### src/rtl/prpg_pkg.sv
// Shared constants and state encoding for the 10-bit PRPG and its BIST sequencer.
// The step function is the x^10+x^3+1 shift used by both the PRPG and the MISR.
package prpg_pkg;

    localparam int PRPG_W   = 10;
    localparam int PRPG_TAP = 2;

    typedef enum logic [1:0] {
        ST_IDLE  = 2'd0,
        ST_LOAD  = 2'd1,
        ST_RUN   = 2'd2,
        ST_FLUSH = 2'd3
    } bist_state_e;

    function automatic logic [PRPG_W-1:0] prpg_step(input logic [PRPG_W-1:0] s);
        return {s[PRPG_W-2:0], s[PRPG_W-1] ^ s[PRPG_TAP]};
    endfunction

endpackage

### src/rtl/prpg_bist_ctrl_misr10.sv
// 10-bit MISR built on the PRPG polynomial; compacts one data word per enabled cycle.
// reset is asynchronous active-low; clear has priority over enable.
module misr10
    import prpg_pkg::*;
(
    input  logic              clk,
    input  logic              reset,
    input  logic              clear,
    input  logic              enable,
    input  logic [PRPG_W-1:0] data,
    output logic [PRPG_W-1:0] sig
);

    always_ff @(posedge clk or negedge reset) begin
        if (!reset) begin
            sig <= '0;
        end else if (clear) begin
            sig <= '0;
        end else if (enable) begin
            sig <= prpg_step(sig) ^ data;
        end
    end

endmodule

### src/rtl/prpg_bist_ctrl.sv
// BIST sequencer: uploads a seed to the PRPG, runs it for a programmed pattern
// count, compacts the output stream into a MISR signature and reports status.
//
// state    | meaning
// ---------+-----------------------------------------------------------
// ST_IDLE  | waiting for Go; flags and signature hold last result
// ST_LOAD  | one cycle of PrpgUpld; count of zero finishes immediately
// ST_RUN   | PrpgStart high for exactly Count cycles (down-counter)
// ST_FLUSH | start dropped; last pattern is absorbed into the MISR
module prpg_bist_ctrl
    import prpg_pkg::*;
#(
    parameter int CNT_W = 16
) (
    input  logic              Clk,
    input  logic              ResetB,
    input  logic              Go,
    input  logic              Abort,
    input  logic [PRPG_W-1:0] CfgSeed,
    input  logic [CNT_W-1:0]  CfgCount,
    output logic              PrpgUpld,
    output logic              PrpgStart,
    output logic [PRPG_W-1:0] PrpgSeed,
    input  logic [PRPG_W-1:0] PrpgOut,
    output logic              Busy,
    output logic              Done,
    output logic              Aborted,
    output logic              SeedErr,
    output logic [PRPG_W-1:0] Signature
);

    bist_state_e       state, state_nxt;
    logic [CNT_W-1:0]  cnt;
    logic [PRPG_W-1:0] seed;
    logic              pat_valid;
    logic              done_q, aborted_q, seed_err_q;
    logic              go_ok, seed_bad, abort_run, finish;

    always_ff @(posedge Clk or negedge ResetB) begin
        if (!ResetB) begin
            state <= ST_IDLE;
        end else begin
            state <= state_nxt;
        end
    end

    // Abort outranks Go in IDLE and every other transition elsewhere.
    always_comb begin
        state_nxt = state;
        go_ok     = 1'b0;
        seed_bad  = 1'b0;
        abort_run = 1'b0;
        finish    = 1'b0;
        case (state)
            ST_IDLE: begin
                if (Go && !Abort) begin
                    if (CfgSeed == '0) begin
                        seed_bad = 1'b1;
                    end else begin
                        go_ok     = 1'b1;
                        state_nxt = ST_LOAD;
                    end
                end
            end
            ST_LOAD: begin
                if (Abort) begin
                    abort_run = 1'b1;
                    state_nxt = ST_IDLE;
                end else if (cnt == '0) begin
                    finish    = 1'b1;
                    state_nxt = ST_IDLE;
                end else begin
                    state_nxt = ST_RUN;
                end
            end
            ST_RUN: begin
                if (Abort) begin
                    abort_run = 1'b1;
                    state_nxt = ST_IDLE;
                end else if (cnt == CNT_W'(1)) begin
                    state_nxt = ST_FLUSH;
                end
            end
            ST_FLUSH: begin
                if (Abort) begin
                    abort_run = 1'b1;
                end else begin
                    finish = 1'b1;
                end
                state_nxt = ST_IDLE;
            end
            default: state_nxt = ST_IDLE;
        endcase
    end

    // pat_valid tracks the PRPG's own start register; an abort kills it so the
    // word already being absorbed this cycle is the last one.
    always_ff @(posedge Clk or negedge ResetB) begin
        if (!ResetB) begin
            seed       <= '0;
            cnt        <= '0;
            pat_valid  <= 1'b0;
            done_q     <= 1'b0;
            aborted_q  <= 1'b0;
            seed_err_q <= 1'b0;
        end else begin
            if (go_ok) begin
                seed <= CfgSeed;
                cnt  <= CfgCount;
            end else if (state == ST_RUN) begin
                cnt <= cnt - CNT_W'(1);
            end

            pat_valid <= (state == ST_RUN) && !abort_run;

            if (go_ok || seed_bad) begin
                done_q <= 1'b0;
            end else if (finish) begin
                done_q <= 1'b1;
            end

            if (go_ok || seed_bad) begin
                aborted_q <= 1'b0;
            end else if (abort_run) begin
                aborted_q <= 1'b1;
            end

            if (go_ok) begin
                seed_err_q <= 1'b0;
            end else if (seed_bad) begin
                seed_err_q <= 1'b1;
            end
        end
    end

    misr10 u_misr (
        .clk    (Clk),
        .reset  (ResetB),
        .clear  (go_ok),
        .enable (pat_valid),
        .data   (PrpgOut),
        .sig    (Signature)
    );

    assign PrpgUpld  = (state == ST_LOAD);
    assign PrpgStart = (state == ST_RUN);
    assign Busy      = (state != ST_IDLE);
    assign PrpgSeed  = seed;
    assign Done      = done_q;
    assign Aborted   = aborted_q;
    assign SeedErr   = seed_err_q;

endmodule

### config.mk
export PLATFORM = ihp-sg13g2
export DESIGN_NAME = prpg_bist_ctrl
export DESIGN_NICKNAME = d
export VERILOG_FILES = /design/src/rtl/prpg_pkg.sv /design/src/rtl/prpg_bist_ctrl_misr10.sv /design/src/rtl/prpg_bist_ctrl.sv
export SDC_FILE = /design/constraint.sdc
export NUM_CORES = 1
export LEC_CHECK = 0
export ABC_AREA = 1
export BUFFER_PORTS_ARGS = -buffer_cell sg13g2_buf_2
export CORE_ASPECT_RATIO = 1.75
export CORE_UTILIZATION = 50
export CTS_CLUSTER_DIAMETER = 60
export DETAILED_ROUTE_END_ITERATION = 8
export PLACE_DENSITY = 0.76
export SYNTH_ARGS = -nofsm -noshare
export SYNTH_HDL_FRONTEND = slang
export SYNTH_SLANG_ARGS = --single-unit
### constraint.sdc
create_clock -name Clk -period 3.1 [get_ports Clk]
set_input_delay 0.155 -clock Clk [delete_from_list [all_inputs] [get_ports Clk]]
set_output_delay 0.155 -clock Clk [all_outputs]
set_load 0.005 [all_outputs]
==> results of run 1 <==
[cell usage in the layout (no fill, tap or decap), types with 9 or more instances in the layout]
| cell | netlist | final |
|---|---|---|
| nand3_1 | 25 | 25 |
| buf_1 | 3 | 16 |
| nand2b_1 | 13 | 13 |
| inv_1 | 32 | 38 |
| nand2_1 | 33 | 33 |
| buf_4 | 1 | 9 |
| buf_2 | 2 | 65 |
| a221oi_1 | 10 | 10 |
| dfrbpq_1 | 42 | 42 |
| nor2_1 | 18 | 18 |
| o21ai_1 | 10 | 10 |
| a21oi_1 | 19 | 19 |
[state kept, by name, summed over array words and instances (netlist names)]
signal	flops
pat_valid	1
PrpgSeed	10
cnt	16
Aborted	1
SeedErr	1
u_misr.sig	10
state	2
Done	1
[stage by stage]
stage | total power [mW] | hold WS [ps]
2_1_floorplan | 1.50 | 219
3_5_place_dp | 1.73 | 285
5_1_grt | 2.08 | 81.7
4_1_cts | 1.97 | 82.3
6_report | 1.95 | 90.4
3_3_place_gp | 1.72 | 281
[routing by layer]
layer	wire length, um	global-route usage, %	vias up
Metal1	-	-	1035
Metal2	4700	22.1	805
Metal3	2810	8.93	23
Metal4	165	0	0
Metal5	0	0	-
[report_power, final]
part	internal [mW]	switching (mW)
logic	0.272	0.282
registers	1.07	0.0977
clock network	0.112	0.123
[worst max-delay path, cell delays in order, from the launching register on]
cell	delay [ps]
dfrbpq_1	200
nor2_1	110
nand3_1	110
inv_1	130
nand2_2	180
buf_1	190
buf_1	170
nand2_1	60
nand3_1	90
o21ai_1	50
[final cells by class]
class / instances / area (sq um) / area share, %
flip-flops and latches: 42 / 2060 / 43.6
multi-input cells: 166 / 1600 / 34.0
repair buffers: 81 / 706 / 15.0
inverters: 34 / 189 / 4.00
clock buffers: 9 / 131 / 2.77
clock inverters: 6 / 32.7 / 0.692
[final timing paths]
path                                       end  slack [ps]  cells past startpoint
min reg2reg                 cnt[9]$_DFFE_PN0P_         300                      2
max                         cnt[8]$_DFFE_PN0P_        1680                      9
min in group asynchronous  cnt[15]$_DFFE_PN0P_         170                      1
max in group asynchronous   cnt[2]$_DFFE_PN0P_        2430                      3
min                        pat_valid$_DFF_PN0_          90                      2
max reg2reg                 cnt[8]$_DFFE_PN0P_        1680                      9
[cell families after synthesis]
family | count (synthesis) | share of synthesized area [%]
buf+inv | 41 | 6.79
xor+xnor | 4 | 1.48
flops | 42 | 52.4
mux | 8 | 3.70
simple gates | 113 | 24.6
compound gates | 41 | 11.0
==> metrics, run 1 <==
first-pass iteration count of the detailed router 4; clock buffer count from CTS 9; clock tree skew after final layout approximately 6.4 ps; R2R Path Start state[0]$_DFFE_PN0P_; max-fanout violation count 0; Initial Util ~52%; clock root buffer buf_4; fill count 431; Vias/cell around 5.5; post-synthesis cell count roughly 250; pin count of the biggest net entering global routing 9; post-route cell area around 0.0047 sq mm; Tmin final between 1000 and 1500 ps; syn_area_per_cell roughly 16 sq um; launching element type of the critical path flop; final wirelength approximately 7.7 mm; area leader, netlist dfrbpq_1; worst-margin pin slew around 230 ps; Layout Cells excl Fill between 300 and 400; Commonest cells post-synth dfrbpq_1 (42), nand2_1 (33), inv_1 (32), nand3_1 (25), a21oi_1 (19); Critical Path End Type flop; Static Leak about 200 nW; Rows 30; Clock H-tree levels 3; Hold Crit Class in -> reg; Post-Syn Area between 0.003 and 0.004 sq mm; DP Wirelength 6.28 mm; DIE HEIGHT 152 um; io pins 66; Synth-to-Final Area Change 20.1%; period utilisation layout 45.8%; Ys Warns 1; largest cells by area after synthesis dfrbpq_1 (52%), nand2_1 (6.1%), nand3_1 (5.8%); post-synthesis sequential area ratio about 52%; worst skew pair latency ~230 ps; Net Count, Synth between 200 and 300; Die W slightly above 100 um; endpoints failing setup 0; vias approximately 1.9k; Crit Path Class reg -> reg; CTS sink cnt between 40 and 50; post-CTS resize count 0; total grt overflow 0; RD Place Congestion 0.502; Critical Path RT ~3200 ps; Slew Viols, Final 0; Setup TNS 0 ps; Setup Slack @ Placement about 1600 ps; Routed Antenna Nets 0; max cap viols 0; FF+latch count, synth 42; min setup slack post-route roughly 1700 ps; slew margin rel. 90.8%; critical path startpoint state[0]$_DFFE_PN0P_; Core Footprint around 0.0076 sq mm; Max Fclk about 700 MHz; vias in the first global route 1931; VDD IR max 3.10 mV; Final Hold Viols 0; cts hold-fix bufs 0; Worst Path Arrival 1520 ps; starting DRC count in detailed routing ~120; antenna cells 0; count leader, synth dfrbpq_1; min-delay src Abort; clock transition at the registers of the reported paths around 50 ps; gr usage total roughly 7.3%; first-pass GRT wire length 12.4 mm; share of the synthesized area in the top cell type 52.4%; Critical Path Fanout Max 8; die area ~0.016 sq mm; placed insts between 300 and 400; initial antenna violation count 0; maximum root-to-sink buffer count 2; Port Buf Inserts 65; synth unique cells 28; num tapcells 0; fin nets between 300 and 400; run status completed; layout cell share with drive strength beyond 1 26.9%; RSZ-0062 raised after global routing no; pwr/cell area around 410 mW/mm^2; Placed Area approximately 0.0046 sq mm; DRC Markers 0; TritonCTS clock tree done; DR WL/cell between 20 and 25 um; post-layout util 62.4%; Setup Buffers After CTS 0; Top FF cell, synth dfrbpq_1
No activity file was read; power rests on OpenSTA's default activity.
==> inputs of run 2 (changes only) <==
Clock period 3.1 ns to 1.4 ns, I/O delays scaled along.
==> run 2 against run 1 <==
  * Sequential power increased by 120%
  * Maximum frequency is 13% higher
  * Die area unchanged
  * Core utilization up 0.41 points
  * Via count up 4.1%
  * Worst setup slack got worse by 1500 ps
  * Cell area grew 0.65%
  * Hold slack got worse by 71 ps
  * Clock skew is essentially flat
  * Critical path type unchanged
  * Critical endpoint is now PrpgSeed[3]$_DFFE_PN0P_
==> metrics, run 2 (same netlist as run 1, synthesis figures left out) <==
Setup TNS 0 ps (unchanged); Min-Delay Endpoint pat_valid$_DFF_PN0_; RSZ-0062 raised after global routing no; total grt overflow 0 (unchanged); die area 0.0155 sq mm (unchanged); worst reg2reg setup slack 140 ps (-1540 ps); clock tree skew after final layout 6.46 ps (+0.0541 ps); DR WL/cell 22.8 um (+0.28%); antenna cells 0 (unchanged); end of the worst register-to-register path PrpgSeed[3]$_DFFE_PN0P_; clock transition at the registers of the reported paths 50 ps (about the same); first-pass GRT wire length 12.0 mm (-3.1%); vias 1940 (+4.1%); max-fanout violation count 0 (unchanged); Critical Path RT 1490 ps (-1710 ps); Cells on Worst Hold Path 2 (unchanged); cts hold-fix bufs 0 (unchanged); cells along the critical path nor2_1 -> nand3_1 -> inv_2 -> nand2_2 -> buf_2 -> buf_1 -> o21ai_1; Worst Path Arrival 1350 ps (-170 ps); period utilisation layout 90.0% (+44 points); wire length on Metal4 177 um (+7.3%); routed length on Metal2 4.77 mm (+1.4%); commonest non-fill, non-tap cells in the layout buf_2 (69), dfrbpq_1 (42), inv_1 (37); Internal 3.22 mW (+120%); initial antenna violation count 0 (unchanged); run status completed; final wirelength 7.77 mm (+1.2%); Critical Path End Type flop; pin count of the biggest net entering global routing 9 (unchanged); Highest Signal Layer Metal5; Die W 102 um (unchanged); worst skew pair latency 230 ps (about the same); slew margin rel. 90.2% (-0.58 points); Tmin final 1260 ps (-160 ps); Crit Path Class reg -> reg; layout cell share with drive strength beyond 1 28.2% (+1.2 points); Sw Share 25.9% (+0.23 points); CP max stage delay 200 ps (about the same); min-delay src Abort; maximum root-to-sink buffer count 2 (unchanged); launching element type of the critical path flop; Critical Path Fanout Max 8 (unchanged); gr usage total 7.21% (-0.080 points); DRC Markers 0 (unchanged); Final Hold Viols 0 (unchanged); sequential share of power 59.3% (-0.3 points); Clock power frac 12.1% (about the same); Hold Crit Class in -> reg; Vias/cell 5.69 (+3.2%); Biggest register cnt; Sw Pwr 1.13 mW (+120%); max cap viols 0 (unchanged); endpoints failing setup 0 (unchanged); fill count 420 (-2.6%); VDD IR max 13.7 mV (+340%); cells on worst reg2reg path 7 (-2); max FFs per register 16 (unchanged); Setup Buffers After CTS 0 (unchanged); Crit-path slowest cell dfrbpq_1; RD Place Congestion 0.507 (+0.88%); pwr/cell area 916 mW/mm^2 (+120%); Rows 30 (unchanged); DP Wirelength 6.30 mm (+0.37%); Logic pwr share 28.6% (+0.3 points); fin nets 377 (+0.80%); commonest non-fill, non-tap cell in the layout buf_2; Clock H-tree levels 3 (unchanged); post-layout util 62.8% (+0.41 points); starting DRC count in detailed routing 134 (+16%); Static Leak 197 nW (+0.36%); post-CTS resize count 0 (unchanged); routed wl Metal3 2.80 mm (-0.36%); DIE HEIGHT 152 um (unchanged); Synth-to-Final Area Change 20.9%; R2R Path Start state[0]$_DFFE_PN0P_; io pins 66 (unchanged); num tapcells 0 (unchanged); clock buffer count from CTS 9 (unchanged); TritonCTS clock tree done; Initial Util 51.9% (unchanged); vias in the first global route 1919 (-0.62%); Max Fclk 793 MHz (+13%); first-pass iteration count of the detailed router 4 (unchanged); clock root buffer buf_4; Routed Antenna Nets 0 (unchanged); Core Footprint 0.00757 sq mm (unchanged); CTS sink cnt 42 (unchanged); Port Buf Inserts 65 (unchanged); worst-margin pin slew 246 ps (+14.7 ps); Slew Viols, Final 0 (unchanged)
[run 2: cell count changes in the layout (fill, tap and decap cells not counted), sizes merged]
cell and delta:
buf +3
[run 2: through the flow]
step           instance area (sq um)  instances  setup WS [ps]  hold WS (ps)  power, mW
3_3_place_gp                    4580        326            109           250       3.82
6_report                        4750        341            139          19.3       4.35
4_1_cts                         4750        341           82.2          14.3       4.37
5_1_grt                         4750        341           8.73          12.4       4.62
2_1_floorplan                   3930        249            364           134       3.32
3_5_place_dp                    4580        326           94.0           255       3.85
[run 2: how the worst max path moves through the flow]
stage | from | endpoint | cells after the start
after global routing | state[0]$_DFFE_PN0P_ | PrpgSeed[3]$_DFFE_PN0P_ | 7
final | state[0]$_DFFE_PN0P_ | PrpgSeed[3]$_DFFE_PN0P_ | 7
after floorplan | cnt[0]$_DFFE_PN0P_ | cnt[15]$_DFFE_PN0P_ | 9
after detailed placement | state[0]$_DFFE_PN0P_ | cnt[8]$_DFFE_PN0P_ | 9
after CTS | state[0]$_DFFE_PN0P_ | cnt[8]$_DFFE_PN0P_ | 9
after global placement | state[0]$_DFFE_PN0P_ | cnt[8]$_DFFE_PN0P_ | 9
[run 2: metal layers]
layer   track usage, %  up-vias
Metal1               -     1039
Metal2            21.2      851
Metal3            9.28       48
Metal4               0        2
Metal5               0        -
[run 2: area by class of cell]
cell class / instances / area (sq um) / share of cell area (%)
Clock buffer: 9 / 131 / 2.75
Clock inverter: 6 / 32.7 / 0.688
Inverter: 34 / 191 / 4.01
Multi-Input combinational cell: 166 / 1600 / 33.8
Timing Repair Buffer: 84 / 735 / 15.5
Sequential cell: 42 / 2060 / 43.3
[run 2: power by group through the flow]
stage / clock [mW] / sequential (mW) / combinational, mW
detailed placement: 0 / 2.60 / 1.24
CTS: 0.536 / 2.59 / 1.25
floorplan: 0 / 2.56 / 0.759
global placement: 0 / 2.60 / 1.22
finish: 0.526 / 2.58 / 1.24
global route: 0.589 / 2.63 / 1.40
[run 2: worst max-delay path: cells and delay by family (launching register included)]
kind	cells	cell delay (ps)
AO/OA/AOI/OAI	1	130
flip-flops	1	200
buffers and inverters	3	390
AND/OR/NAND/NOR	3	400
==> inputs of run 3 (changes only) <==
==> constraint.sdc (replaced) <==
create_clock -name Clk -period 1.65 [get_ports Clk]
set_input_delay 0.0825 -clock Clk [delete_from_list [all_inputs] [get_ports Clk]]
set_output_delay 0.0825 -clock Clk [all_outputs]
set_load 0.01 [all_outputs]
==> run 3 against run 2 <==
  * Non-clock buffer count down 1
  * Worst setup slack improved by 90 ps
  * Largest cell class unchanged
  * Wire length hardly changed
==> metrics, run 3 (same netlist as run 1, synthesis figures left out) <==
worst skew pair latency 220 ps (about the same); die area 0.0155 sq mm (unchanged); Vias/cell 5.54 (-2.5%); CTS sink cnt 42 (unchanged); RD Place Congestion 0.491 (-3.2%); Cells on Worst Hold Path 3 (+1); Initial Util 51.9% (unchanged); Clock H-tree levels 3 (unchanged); Worst Path Arrival 1530 ps (+180 ps); routed length on Metal2 4.73 mm (-0.73%); vias 1885 (-2.8%); antenna cells 0 (unchanged); Layout Cells excl Fill 340 (-0.29%); CP max stage delay 360 ps (+160 ps); Synth-to-Final Area Change 20.8%; Placed Area 0.00457 sq mm (-0.40%); Max Fclk roughly 700 MHz; first-pass iteration count of the detailed router 4 (unchanged); DRC Markers 0 (unchanged); RSZ-0062 raised after global routing no; period utilisation layout between 80% and 90%; worst-margin pin slew 244 ps (-1.81 ps); Tmin final ~1400 ps; Critical path buffers and inverters 6 (+3); Crit-path slowest cell dlygate4sd3_1; Design Power 3.74 mW (-14%); layout cell share with drive strength beyond 1 27.1% (-1.1 points); starting DRC count in detailed routing 93 (-31%); maximum root-to-sink buffer count 2 (unchanged); placed insts 324 (-0.61%); DP Wirelength 6.41 mm (+1.6%); commonest non-fill, non-tap cell in the layout buf_2; clock buffer count from CTS 9 (unchanged); Hold WS 48.2 ps (+28.9 ps); post-layout util 62.7% (-0.072 points); Routed Antenna Nets 0 (unchanged); slew margin rel. 90.3% (about the same); clock transition at the registers of the reported paths 50 ps (about the same); Hold Crit Class in -> reg; io pins 66 (unchanged); Crit Path Class in -> reg; Critical Path End Type flop; fill count 427 (+1.7%); cells on worst reg2reg path 9 (+2); clock root buffer buf_4; gr usage total 7.27% (+0.060 points); WP depth 11 (+4); initial antenna violation count 0 (unchanged); pin count of the biggest net entering global routing 9 (unchanged); Crit path max-delay family buffers and inverters; pwr/cell area 787 mW/mm^2 (-14%); Biggest register cnt; DR WL/cell 22.9 um (+0.38%); VDD IR max 6.91 mV (-49%); fin nets 376 (-0.27%); max cap viols 0 (unchanged); Setup TNS 0 ps (unchanged); Port Buf Inserts 65 (unchanged); run status completed; cells along the critical path dlygate4sd3_1 -> buf_2 -> inv_1 -> nand3_1 -> inv_1 -> nand2_2 -> buf_1 -> buf_1 -> o21ai_1 -> nand2b_1 -> nand2_1; commonest non-fill, non-tap cells in the layout buf_2 (66), dfrbpq_1 (42), inv_1 (38); cts hold-fix bufs 0 (unchanged); Core Footprint 0.00757 sq mm (unchanged); Setup Slack @ Placement 273 ps (+179 ps); first-pass GRT wire length 12.2 mm (+1.1%); min setup slack post-route 229 ps (+90.0 ps); wire length on Metal4 224 um (+27%); launching element type of the critical path primary input; post-route cell area 0.00474 sq mm (-0.11%); endpoints failing setup 0 (unchanged); Final Hold Viols 0 (unchanged); vias in the first global route 1864 (-2.9%); final wirelength 7.78 mm (about the same); clock tree skew after final layout 5.29 ps (-1.17 ps); Critical Path RT 1760 ps (+270 ps); Setup Buffers After CTS 0 (unchanged); Slew Viols, Final 0 (unchanged); Critical Path Fanout Max 8 (unchanged); DIE HEIGHT 152 um (unchanged); TritonCTS clock tree done; num tapcells 0 (unchanged); routed wl Metal3 2.82 mm (+0.57%); Die W 102 um (unchanged); max FFs per register 16 (unchanged); total grt overflow 0 (unchanged); Static Leak 197 nW (about the same); post-CTS resize count 0 (unchanged); Rows 30 (unchanged); max-fanout violation count 0 (unchanged)
-- run 3: changes by cell type in the layout (fill, tap and decap cells not counted), sizes merged --
cell,delta
buf,-2
dlygate4sd3,+1
-- run 3: worst reg2reg max path, stage delays in order, from the launching register on --
cell and delay [ps]:
dfrbpq_1 200, nor2_1 120, nand3_1 120, inv_1 130
nand2_2 170, buf_1 190, buf_1 120, o21ai_1 80
nand2b_1 80, nand2_1 50
-- run 3: cell type report --
class | count | area, sq um | share of cell area, %
Clock inverter | 6 | 32.7 | 0.688
Clock buffer | 9 | 131 | 2.75
Multi-Input combinational cell | 166 | 1600 | 33.8
Sequential cell | 42 | 2060 | 43.4
Timing Repair Buffer | 83 | 731 | 15.4
Inverter | 34 | 189 | 3.98
-- run 3: routing by layer --
metal   vias up  global-route usage [%]  share of wire [%]
Metal1     1035                       -                  -
Metal3       37                    9.32                 36
Metal4        0                       0                2.9
Metal5        -                       0                  0
Metal2      813                    21.4                 61
-- run 3: final timing paths --
kind / from / to / slack, ps
max reg2reg: state[0]$_DFFE_PN0P_ / cnt[12]$_DFFE_PN0P_ / 260
max: Abort / cnt[12]$_DFFE_PN0P_ / 230
min reg2reg: cnt[13]$_DFFE_PN0P_ / cnt[13]$_DFFE_PN0P_ / 290
min in group asynchronous: ResetB / u_misr.sig[3]$_DFFE_PN0P_ / 100
min: CfgCount[0] / cnt[0]$_DFFE_PN0P_ / 50
max in group asynchronous: ResetB / PrpgSeed[7]$_DFFE_PN0P_ / 1080
-- run 3: power by group --
part | switching [mW] | internal, mW
logic | 0.582 | 0.515
registers | 0.187 | 2.00
clock network | 0.237 | 0.211
total | 1.01 | 2.73
